## src/rtl/cursor_ctrl_if.sv

```systemverilog
// cursor_ctrl_if: raw active-low pushbuttons in, grid cursor and select strobe out
interface cursor_ctrl_if;
  logic key_up_n;
  logic key_down_n;
  logic key_left_n;
  logic key_right_n;
  logic key_sel_n;
  logic [2:0] i_actual;
  logic [2:0] j_actual;
  logic sel_pulse;
  logic [2:0] sel_i;
  logic [2:0] sel_j;
  modport master (
    output key_up_n, key_down_n, key_left_n, key_right_n, key_sel_n,
    input  i_actual, j_actual, sel_pulse, sel_i, sel_j
  );
  modport slave (
    input  key_up_n, key_down_n, key_left_n, key_right_n, key_sel_n,
    output i_actual, j_actual, sel_pulse, sel_i, sel_j
  );
endinterface

```

## src/rtl/cursor_ctrl.sv

```systemverilog
// cursor_ctrl: debounced pushbuttons move a wrapping grid cursor and strobe select.
// Define AUTO_REPEAT_EN to add hold-to-repeat moves on the direction keys.
module cursor_ctrl #(
  parameter int ROWS            = 8,
  parameter int COLS            = 8,
  parameter int DEBOUNCE_CYCLES = 500000,
  parameter int REPEAT_DELAY    = 25000000,
  parameter int REPEAT_PERIOD   = 5000000
) (
  input logic clk,
  input logic rst,
  cursor_ctrl_if.slave bus
);
  localparam int DW = $clog2(DEBOUNCE_CYCLES);
  localparam logic [DW-1:0] D_LAST = DW'(DEBOUNCE_CYCLES - 1);
  localparam logic [2:0] I_MAX = 3'(ROWS - 1);
  localparam logic [2:0] J_MAX = 3'(COLS - 1);
`ifdef AUTO_REPEAT_EN
  localparam int RMAX = (REPEAT_DELAY > REPEAT_PERIOD) ? REPEAT_DELAY : REPEAT_PERIOD;
  localparam int RW = $clog2(RMAX + 1);
  localparam logic [RW-1:0] DLY_LAST = RW'(REPEAT_DELAY - 1);
  localparam logic [RW-1:0] PER_LAST = RW'(REPEAT_PERIOD - 1);
  typedef enum logic [1:0] {IDLE, HELD, REPEAT} dir_state_t;
`else
  typedef enum logic [0:0] {IDLE, HELD} dir_state_t;
`endif
  logic [4:0] raw, s1, s2, deb, deb_d, press;
  logic [3:0] mv;
  logic [2:0] i_q, j_q, i_nx, j_nx, sel_i_q, sel_j_q;
  logic sel_q;
  // bit order: 0 up, 1 down, 2 left, 3 right, 4 select; 1 means pressed
  assign raw = ~{bus.key_sel_n, bus.key_right_n, bus.key_left_n, bus.key_down_n, bus.key_up_n};
  assign press = deb & ~deb_d;
  always_ff @(posedge clk) begin
    if (rst) begin
      s1 <= '0;
      s2 <= '0;
      deb_d <= '0;
    end else begin
      s1 <= raw;
      s2 <= s1;
      deb_d <= deb;
    end
  end
  for (genvar k = 0; k < 5; k++) begin : g_deb
    logic [DW-1:0] cnt;
    logic deb_r;
    assign deb[k] = deb_r;
    always_ff @(posedge clk) begin
      if (rst) begin
        cnt <= '0;
        deb_r <= 1'b0;
      end else if (s2[k] == deb_r) begin
        cnt <= '0;
      end else if (cnt == D_LAST) begin
        cnt <= '0;
        deb_r <= ~deb_r;
      end else begin
        cnt <= cnt + 1'b1;
      end
    end
  end
  for (genvar k = 0; k < 4; k++) begin : g_dir
    dir_state_t st, st_nx;
    logic rep;
`ifdef AUTO_REPEAT_EN
    logic [RW-1:0] hcnt, hcnt_nx;
    always_ff @(posedge clk) begin
      st <= rst ? IDLE : st_nx;
      hcnt <= rst ? '0 : hcnt_nx;
    end
`else
    always_ff @(posedge clk) begin
      st <= rst ? IDLE : st_nx;
    end
`endif
    always_comb begin
      st_nx = st;
      rep = 1'b0;
`ifdef AUTO_REPEAT_EN
      hcnt_nx = '0;
`endif
      if (!deb[k]) begin
        st_nx = IDLE;
      end else if (st == IDLE) begin
        st_nx = press[k] ? HELD : IDLE;
`ifdef AUTO_REPEAT_EN
      end else if (st == HELD) begin
        rep = (hcnt == DLY_LAST);
        st_nx = rep ? REPEAT : HELD;
        hcnt_nx = rep ? '0 : hcnt + 1'b1;
      end else begin
        rep = (hcnt == PER_LAST);
        hcnt_nx = rep ? '0 : hcnt + 1'b1;
`endif
      end
    end
    assign mv[k] = (press[k] && st == IDLE) || rep;
  end
  // one move per cycle, up > down > left > right
  always_comb begin
    i_nx = i_q;
    j_nx = j_q;
    if (mv[0]) i_nx = (i_q == 3'd0) ? I_MAX : i_q - 3'd1;
    else if (mv[1]) i_nx = (i_q == I_MAX) ? 3'd0 : i_q + 3'd1;
    else if (mv[2]) j_nx = (j_q == 3'd0) ? J_MAX : j_q - 3'd1;
    else if (mv[3]) j_nx = (j_q == J_MAX) ? 3'd0 : j_q + 3'd1;
  end
  always_ff @(posedge clk) begin
    if (rst) begin
      i_q <= '0;
      j_q <= '0;
      sel_q <= 1'b0;
      sel_i_q <= '0;
      sel_j_q <= '0;
    end else begin
      i_q <= i_nx;
      j_q <= j_nx;
      sel_q <= press[4];
      if (press[4]) begin
        sel_i_q <= i_q;
        sel_j_q <= j_q;
      end
    end
  end
  assign bus.i_actual = i_q;
  assign bus.j_actual = j_q;
  assign bus.sel_pulse = sel_q;
  assign bus.sel_i = sel_i_q;
  assign bus.sel_j = sel_j_q;
endmodule

```

## src/flat_wrapper.sv

```systemverilog
// flat-port wrapper written by rule: the top's interface ports become plain ports
module cursor_ctrl_flat 
#(
  parameter int ROWS            = 8,
  parameter int COLS            = 8,
  parameter int DEBOUNCE_CYCLES = 500000,
  parameter int REPEAT_DELAY    = 25000000,
  parameter int REPEAT_PERIOD   = 5000000
)
  (clk, rst, bus_key_up_n, bus_key_down_n, bus_key_left_n, bus_key_right_n, bus_key_sel_n, bus_i_actual, bus_j_actual, bus_sel_pulse, bus_sel_i, bus_sel_j);
  cursor_ctrl_if bus_i ();
  input logic clk;
  input logic rst;
  input wire logic [$bits(bus_i.key_up_n)-1:0] bus_key_up_n;
  input wire logic [$bits(bus_i.key_down_n)-1:0] bus_key_down_n;
  input wire logic [$bits(bus_i.key_left_n)-1:0] bus_key_left_n;
  input wire logic [$bits(bus_i.key_right_n)-1:0] bus_key_right_n;
  input wire logic [$bits(bus_i.key_sel_n)-1:0] bus_key_sel_n;
  output wire logic [$bits(bus_i.i_actual)-1:0] bus_i_actual;
  output wire logic [$bits(bus_i.j_actual)-1:0] bus_j_actual;
  output wire logic [$bits(bus_i.sel_pulse)-1:0] bus_sel_pulse;
  output wire logic [$bits(bus_i.sel_i)-1:0] bus_sel_i;
  output wire logic [$bits(bus_i.sel_j)-1:0] bus_sel_j;
  assign bus_i.key_up_n = bus_key_up_n;
  assign bus_i.key_down_n = bus_key_down_n;
  assign bus_i.key_left_n = bus_key_left_n;
  assign bus_i.key_right_n = bus_key_right_n;
  assign bus_i.key_sel_n = bus_key_sel_n;
  assign bus_i_actual = bus_i.i_actual;
  assign bus_j_actual = bus_i.j_actual;
  assign bus_sel_pulse = bus_i.sel_pulse;
  assign bus_sel_i = bus_i.sel_i;
  assign bus_sel_j = bus_i.sel_j;
  cursor_ctrl #(.ROWS(ROWS), .COLS(COLS), .DEBOUNCE_CYCLES(DEBOUNCE_CYCLES), .REPEAT_DELAY(REPEAT_DELAY), .REPEAT_PERIOD(REPEAT_PERIOD)) u_core (.clk(clk), .rst(rst), .bus(bus_i));
endmodule
```

## config.mk

```make
export PLATFORM = asap7
export DESIGN_NAME = cursor_ctrl_flat
export DESIGN_NICKNAME = d
export VERILOG_FILES = /design/src/rtl/cursor_ctrl_if.sv /design/src/rtl/cursor_ctrl.sv /design/src/flat_wrapper.sv
export SDC_FILE = /design/constraint.sdc
export NUM_CORES = 1
export LEC_CHECK = 0
export BUFFER_PORTS_ARGS = -buffer_cell BUFx2_ASAP7_75t_R
export CORE_ASPECT_RATIO = 2
export CORE_UTILIZATION = 61
export CORNER = TC
export CTS_CLUSTER_SIZE = 12
export DETAILED_ROUTE_END_ITERATION = 6
export PLACE_DENSITY = 0.77
export SYNTH_ARGS = -nofsm -noshare
export SYNTH_HDL_FRONTEND = slang
export SYNTH_SLANG_ARGS = --single-unit
```

## constraint.sdc

```tcl
# times in ps, capacitances in fF
create_clock -name clk -period 400 [get_ports clk]
set_clock_uncertainty 15 [all_clocks]
set_input_delay 40 -clock clk [delete_from_list [all_inputs] [get_ports clk]]
set_output_delay 40 -clock clk [all_outputs]
set_load 1 [all_outputs]
```

Word-level counts from Yosys, hierarchy flattened:

Index checks and enable logic that the tools add are counted.

* register bits after elaboration: 132
* bits of input ports: 7
* logic and storage cells: 101

* $add $sub $neg: 9
* eq/ne operators: 12
* muxes and demuxes: 16
* bitwise logic cells: 19
* reduce and logical (&&, ||, !) cells: 23

Operators with widths (number)
* 19-bit by 1-bit adder with 19-bit output, second input constant: 5
* 19-bit == test, second input constant: 5
* 3-bit two-way mux: 8
* 1-bit inverter: 16
* 3-bit OR reduction: 5
* 5-bit inverter: 2
* 2-bit AND reduction: 5
* 1-bit two-way mux: 8
* 2-bit OR reduction: 4
* 3-bit by 1-bit adder with 3-bit output, second input constant: 2
* 3-bit == test, second input constant: 2
* 3-bit logical NOT: 2
* 3-bit by 1-bit subtractor with 3-bit output, second input constant: 2
* 5-bit AND: 1
* 1-bit == test: 5
* 1-bit logical AND: 4
* 2-bit nonzero test: 2
* 3-bit AND reduction: 1

Longest topological paths before layout:

* depth after elaboration: 5
* mapped depth: 7
* depth with buffers taken out: 5

Worst setup path after synthesis:

Ideal clock, no wire load.

* kind: register -> register
* start point: reg u_core.g_deb[3].cnt[0]
* end point: reg u_core.g_deb[3].cnt[17]
* arrival time: 292.5 ps
* slack: 72.2 ps
* stages on the path, launching flop included: 7
* buffers on the path: 1
* period minus slack after synthesis: 327.8 ps
* path through: DFFHQNx1 OR5x1 BUFx6f OR5x1 OR5x1 NAND2x1 AND3x2

* longest elaborated chain between the ends: 2

Ends and longest elaborated chain
* start: declaration: line cursor_ctrl.sv:46 `logic [DW-1:0] cnt;`
* start signal: assignment: line cursor_ctrl.sv:59 `cnt <= cnt + 1'b1;`
* parallel branches: the longest is 2 deep, another holds 19-bit by 1-bit adder with 19-bit output

Several ways; the timed one is not identified.
A chain may end at the register's enable or synchronous reset.

Worst setup path in the final report:

Same ends and word-level chain as after synthesis.

==> impl_metrics.json <==
{
  "layout.cells.most_common_list": "DFFHQNx1 (132), AND3x1 (74), NAND2x1 (68), INVx1 (43), BUFx2 (42)",
  "grt_pass1_vias": 4836,
  "cts_tree": "built",
  "htreeDepth": 4,
  "synth-seq-cells": 132,
  "powerDensity_nw_per_um2": 9256,
  "dieArea_sq_um": 182.8,
  "nets": 628,
  "port_buffers": 19,
  "maxCapViolCount": 0,
  "tightest_slew_ps": 144.2,
  "die_w_um": 10.07,
  "area_growth_pct": 13.79,
  "route.m4.wl_um": 49,
  "cts-resized-gates": 0,
  "core_sq_um": 128.2,
  "slew_viol_final": 0,
  "gp_congestion": 0.5248,
  "boundaryPins": 20,
  "relSlewSlack_pct": 54.95,
  "startpoint_type": "flip-flop",
  "final_common_cell": "DFFHQNx1",
  "yosysTopAreaCell": "DFFHQNx1",
  "drt_pass1_iterations": 4,
  "cp.arrival_ps": 396,
  "drcViolationCount": 0,
  "fin_crit_ps": 342.9,
  "path_class": "reg2reg",
  "fmax_ghz": 2.916,
  "routed_wirelength_um": 1142,
  "setup_viol": 0,
  "grt_max_degree": 22,
  "die_y_um": 18.15,
  "postCtsSetupBuffers": 0,
  "yosys_most_used_dff": "DFFHQNx1",
  "routedWlPerCell_um": 1.521,
  "finalSetupTns_ps": 0,
  "grt_pass1_wl_um": 1964,
  "worstPathRequired_ps": 453,
  "total_power_uw": 837.5,
  "path_clk_slew_ps": 14,
  "initial_core_util_pct": 62.04,
  "cts_buffer_depth": 2,
  "final_core_util_pct": 70.59,
  "yosysUniqueCellTypes": 26,
  "fin_hold_ws_ps": 3.749,
  "via_count": 4851,
  "grt.total_usage_pct": 8.115,
  "avgSynthCellArea_sq_um": 0.1383,
  "status": "complete, no violations",
  "synth_area_sq_um": 79.52,
  "dp_hpwl_um": 804.9,
  "final_layout_size_suffix_gt1_share_pct": 27.49,
  "grt_setup_unrepaired": "false",
  "ant_nets": 0,
  "synth_nets": 582,
  "yosysSeqAreaShare_pct": 48.40,
  "ctsHoldBuffers": 19,
  "cts_sinks": 132,
  "diodes": 0,
  "vias_per_cell": 6.459,
  "cts-root-buf": "BUFx4",
  "synthArstFlopShare_pct": 0,
  "synth_area_leaders": "DFFHQNx1 (48%), AND3x1 (8.1%), NAND2x1 (7.5%), OR3x1 (4.2%), OR2x2 (3.3%)",
  "worstPathMaxFanout": 9,
  "wl_m2_um": 415,
  "cts_made_buffers": 17,
  "syn_inst": 575,
  "gr-total-overflow": 0,
  "cp-end-kind": "flip-flop",
  "stdcell_area_sq_um": 90.48,
  "clk_latency_ps": 83,
  "synth_top_area_share_pct": 48.40,
  "hold_viol": 0,
  "drt_iter0_markers": 118,
  "ir_drop_v": 0.003527,
  "postPlaceCellArea_sq_um": 83.40,
  "hold_class": "in2reg",
  "fp-row-count": 59,
  "power.leakage_uw": 0.08349,
  "fin_crit_sh_pct": 85.73,
  "route.m3.wl_um": 658,
  "yosys_warnings": 1
}
-- worst paths after layout --
path / start / to / slack [ps] / depth (start not counted)
max: u_core.g_deb[3].cnt[0]$_SDFF_PP0_ / u_core.g_deb[3].cnt[17]$_SDFF_PP0_ / 57 / 5
min: bus_key_sel_n / u_core.s1[4]$_SDFF_PP0_ / 4 / 5
max reg2reg: u_core.g_deb[3].cnt[0]$_SDFF_PP0_ / u_core.g_deb[3].cnt[17]$_SDFF_PP0_ / 57 / 5
min reg2reg: u_core.s1[4]$_SDFF_PP0_ / u_core.s2[4]$_SDFF_PP0_ / 31 / 1
-- worst max-delay path: stages, from the launching register on --
cell      delay, ps
DFFHQNx1         67
OR5x1            70
OR5x1            74
OR5x1            59
NAND2x1          14
AND3x2           28
-- cell type report --
class,instances,area [sq um]
clock buffer,27,5.307
clock inverter,4,0.3208
fill,624,37.69
inverter,43,1.881
multi-input combinational,387,38.11
sequential,132,38.49
tap,118,3.441
timing repair buffer,40,2.931
-- metal layers --
layer  GRT usage [%]  up-vias  part of all wire, %
M1                 -     2075                    -
M3             18.85      133                   58
M2             15.18     2627                   36
M7                 0        -                    0
M5             2.373        0                  1.6
M4             2.670       16                  4.3
M6                 0        0                    0
-- registers in the layout (all words and copies together) (netlist names) --
signal	cells
u_core.s1	5
u_core.s2	5
u_core.deb_d	5
u_core.bus.i_actual	3
u_core.bus.sel_i	3
u_core.bus.j_actual	3
u_core.g_deb.deb_r	5
u_core.bus.sel_pulse	1
u_core.g_dir.st	4
u_core.g_deb.cnt	95
u_core.bus.sel_j	3
-- cell usage after synthesis (all sizes together) (8+ instances only) --
| library cell | number |
|---|---|
| DFFHQN | 132 |
| AND3 | 75 |
| NAND2 | 68 |
| INV | 43 |
| OR3 | 38 |
| OR2 | 30 |
| AND2 | 27 |
| NOR2 | 23 |
| AND4 | 16 |
| OR4 | 15 |
| OA211 | 14 |
| OR5 | 14 |
| XNOR2 | 14 |
| BUF | 13 |
| OAI21 | 13 |
| XOR2 | 10 |
| AO21 | 8 |
-- metrics by stage --
step | instances | worst slack [ps]
3_3_place_gp | 700 | 58.68
3_5_place_dp | 700 | 55.23
4_1_cts | 750 | 58.20
5_1_grt | 751 | 47.35
2_1_floorplan | 575 | 72.21
6_report | 751 | 57.06
-- cells by family after synthesis --
family / Yosys count / synth area share [%]
AND/OR/NAND/NOR: 316 / 36.51
flip-flops: 132 / 48.40
buffers and inverters: 56 / 3.667
AO/OA/AOI/OAI: 47 / 6.582
XOR/XNOR: 24 / 4.840
-- power by group --
part / switching [uW] / leakage (uW) / internal [uW]
registers: 1.55 / 0.0289 / 394
logic: 6.98 / 0.0463 / 5.97
clock network: 153 / 0.00822 / 276
total: 161 / 0.0835 / 676
Note: power is estimated with default switching activity, not from simulation.
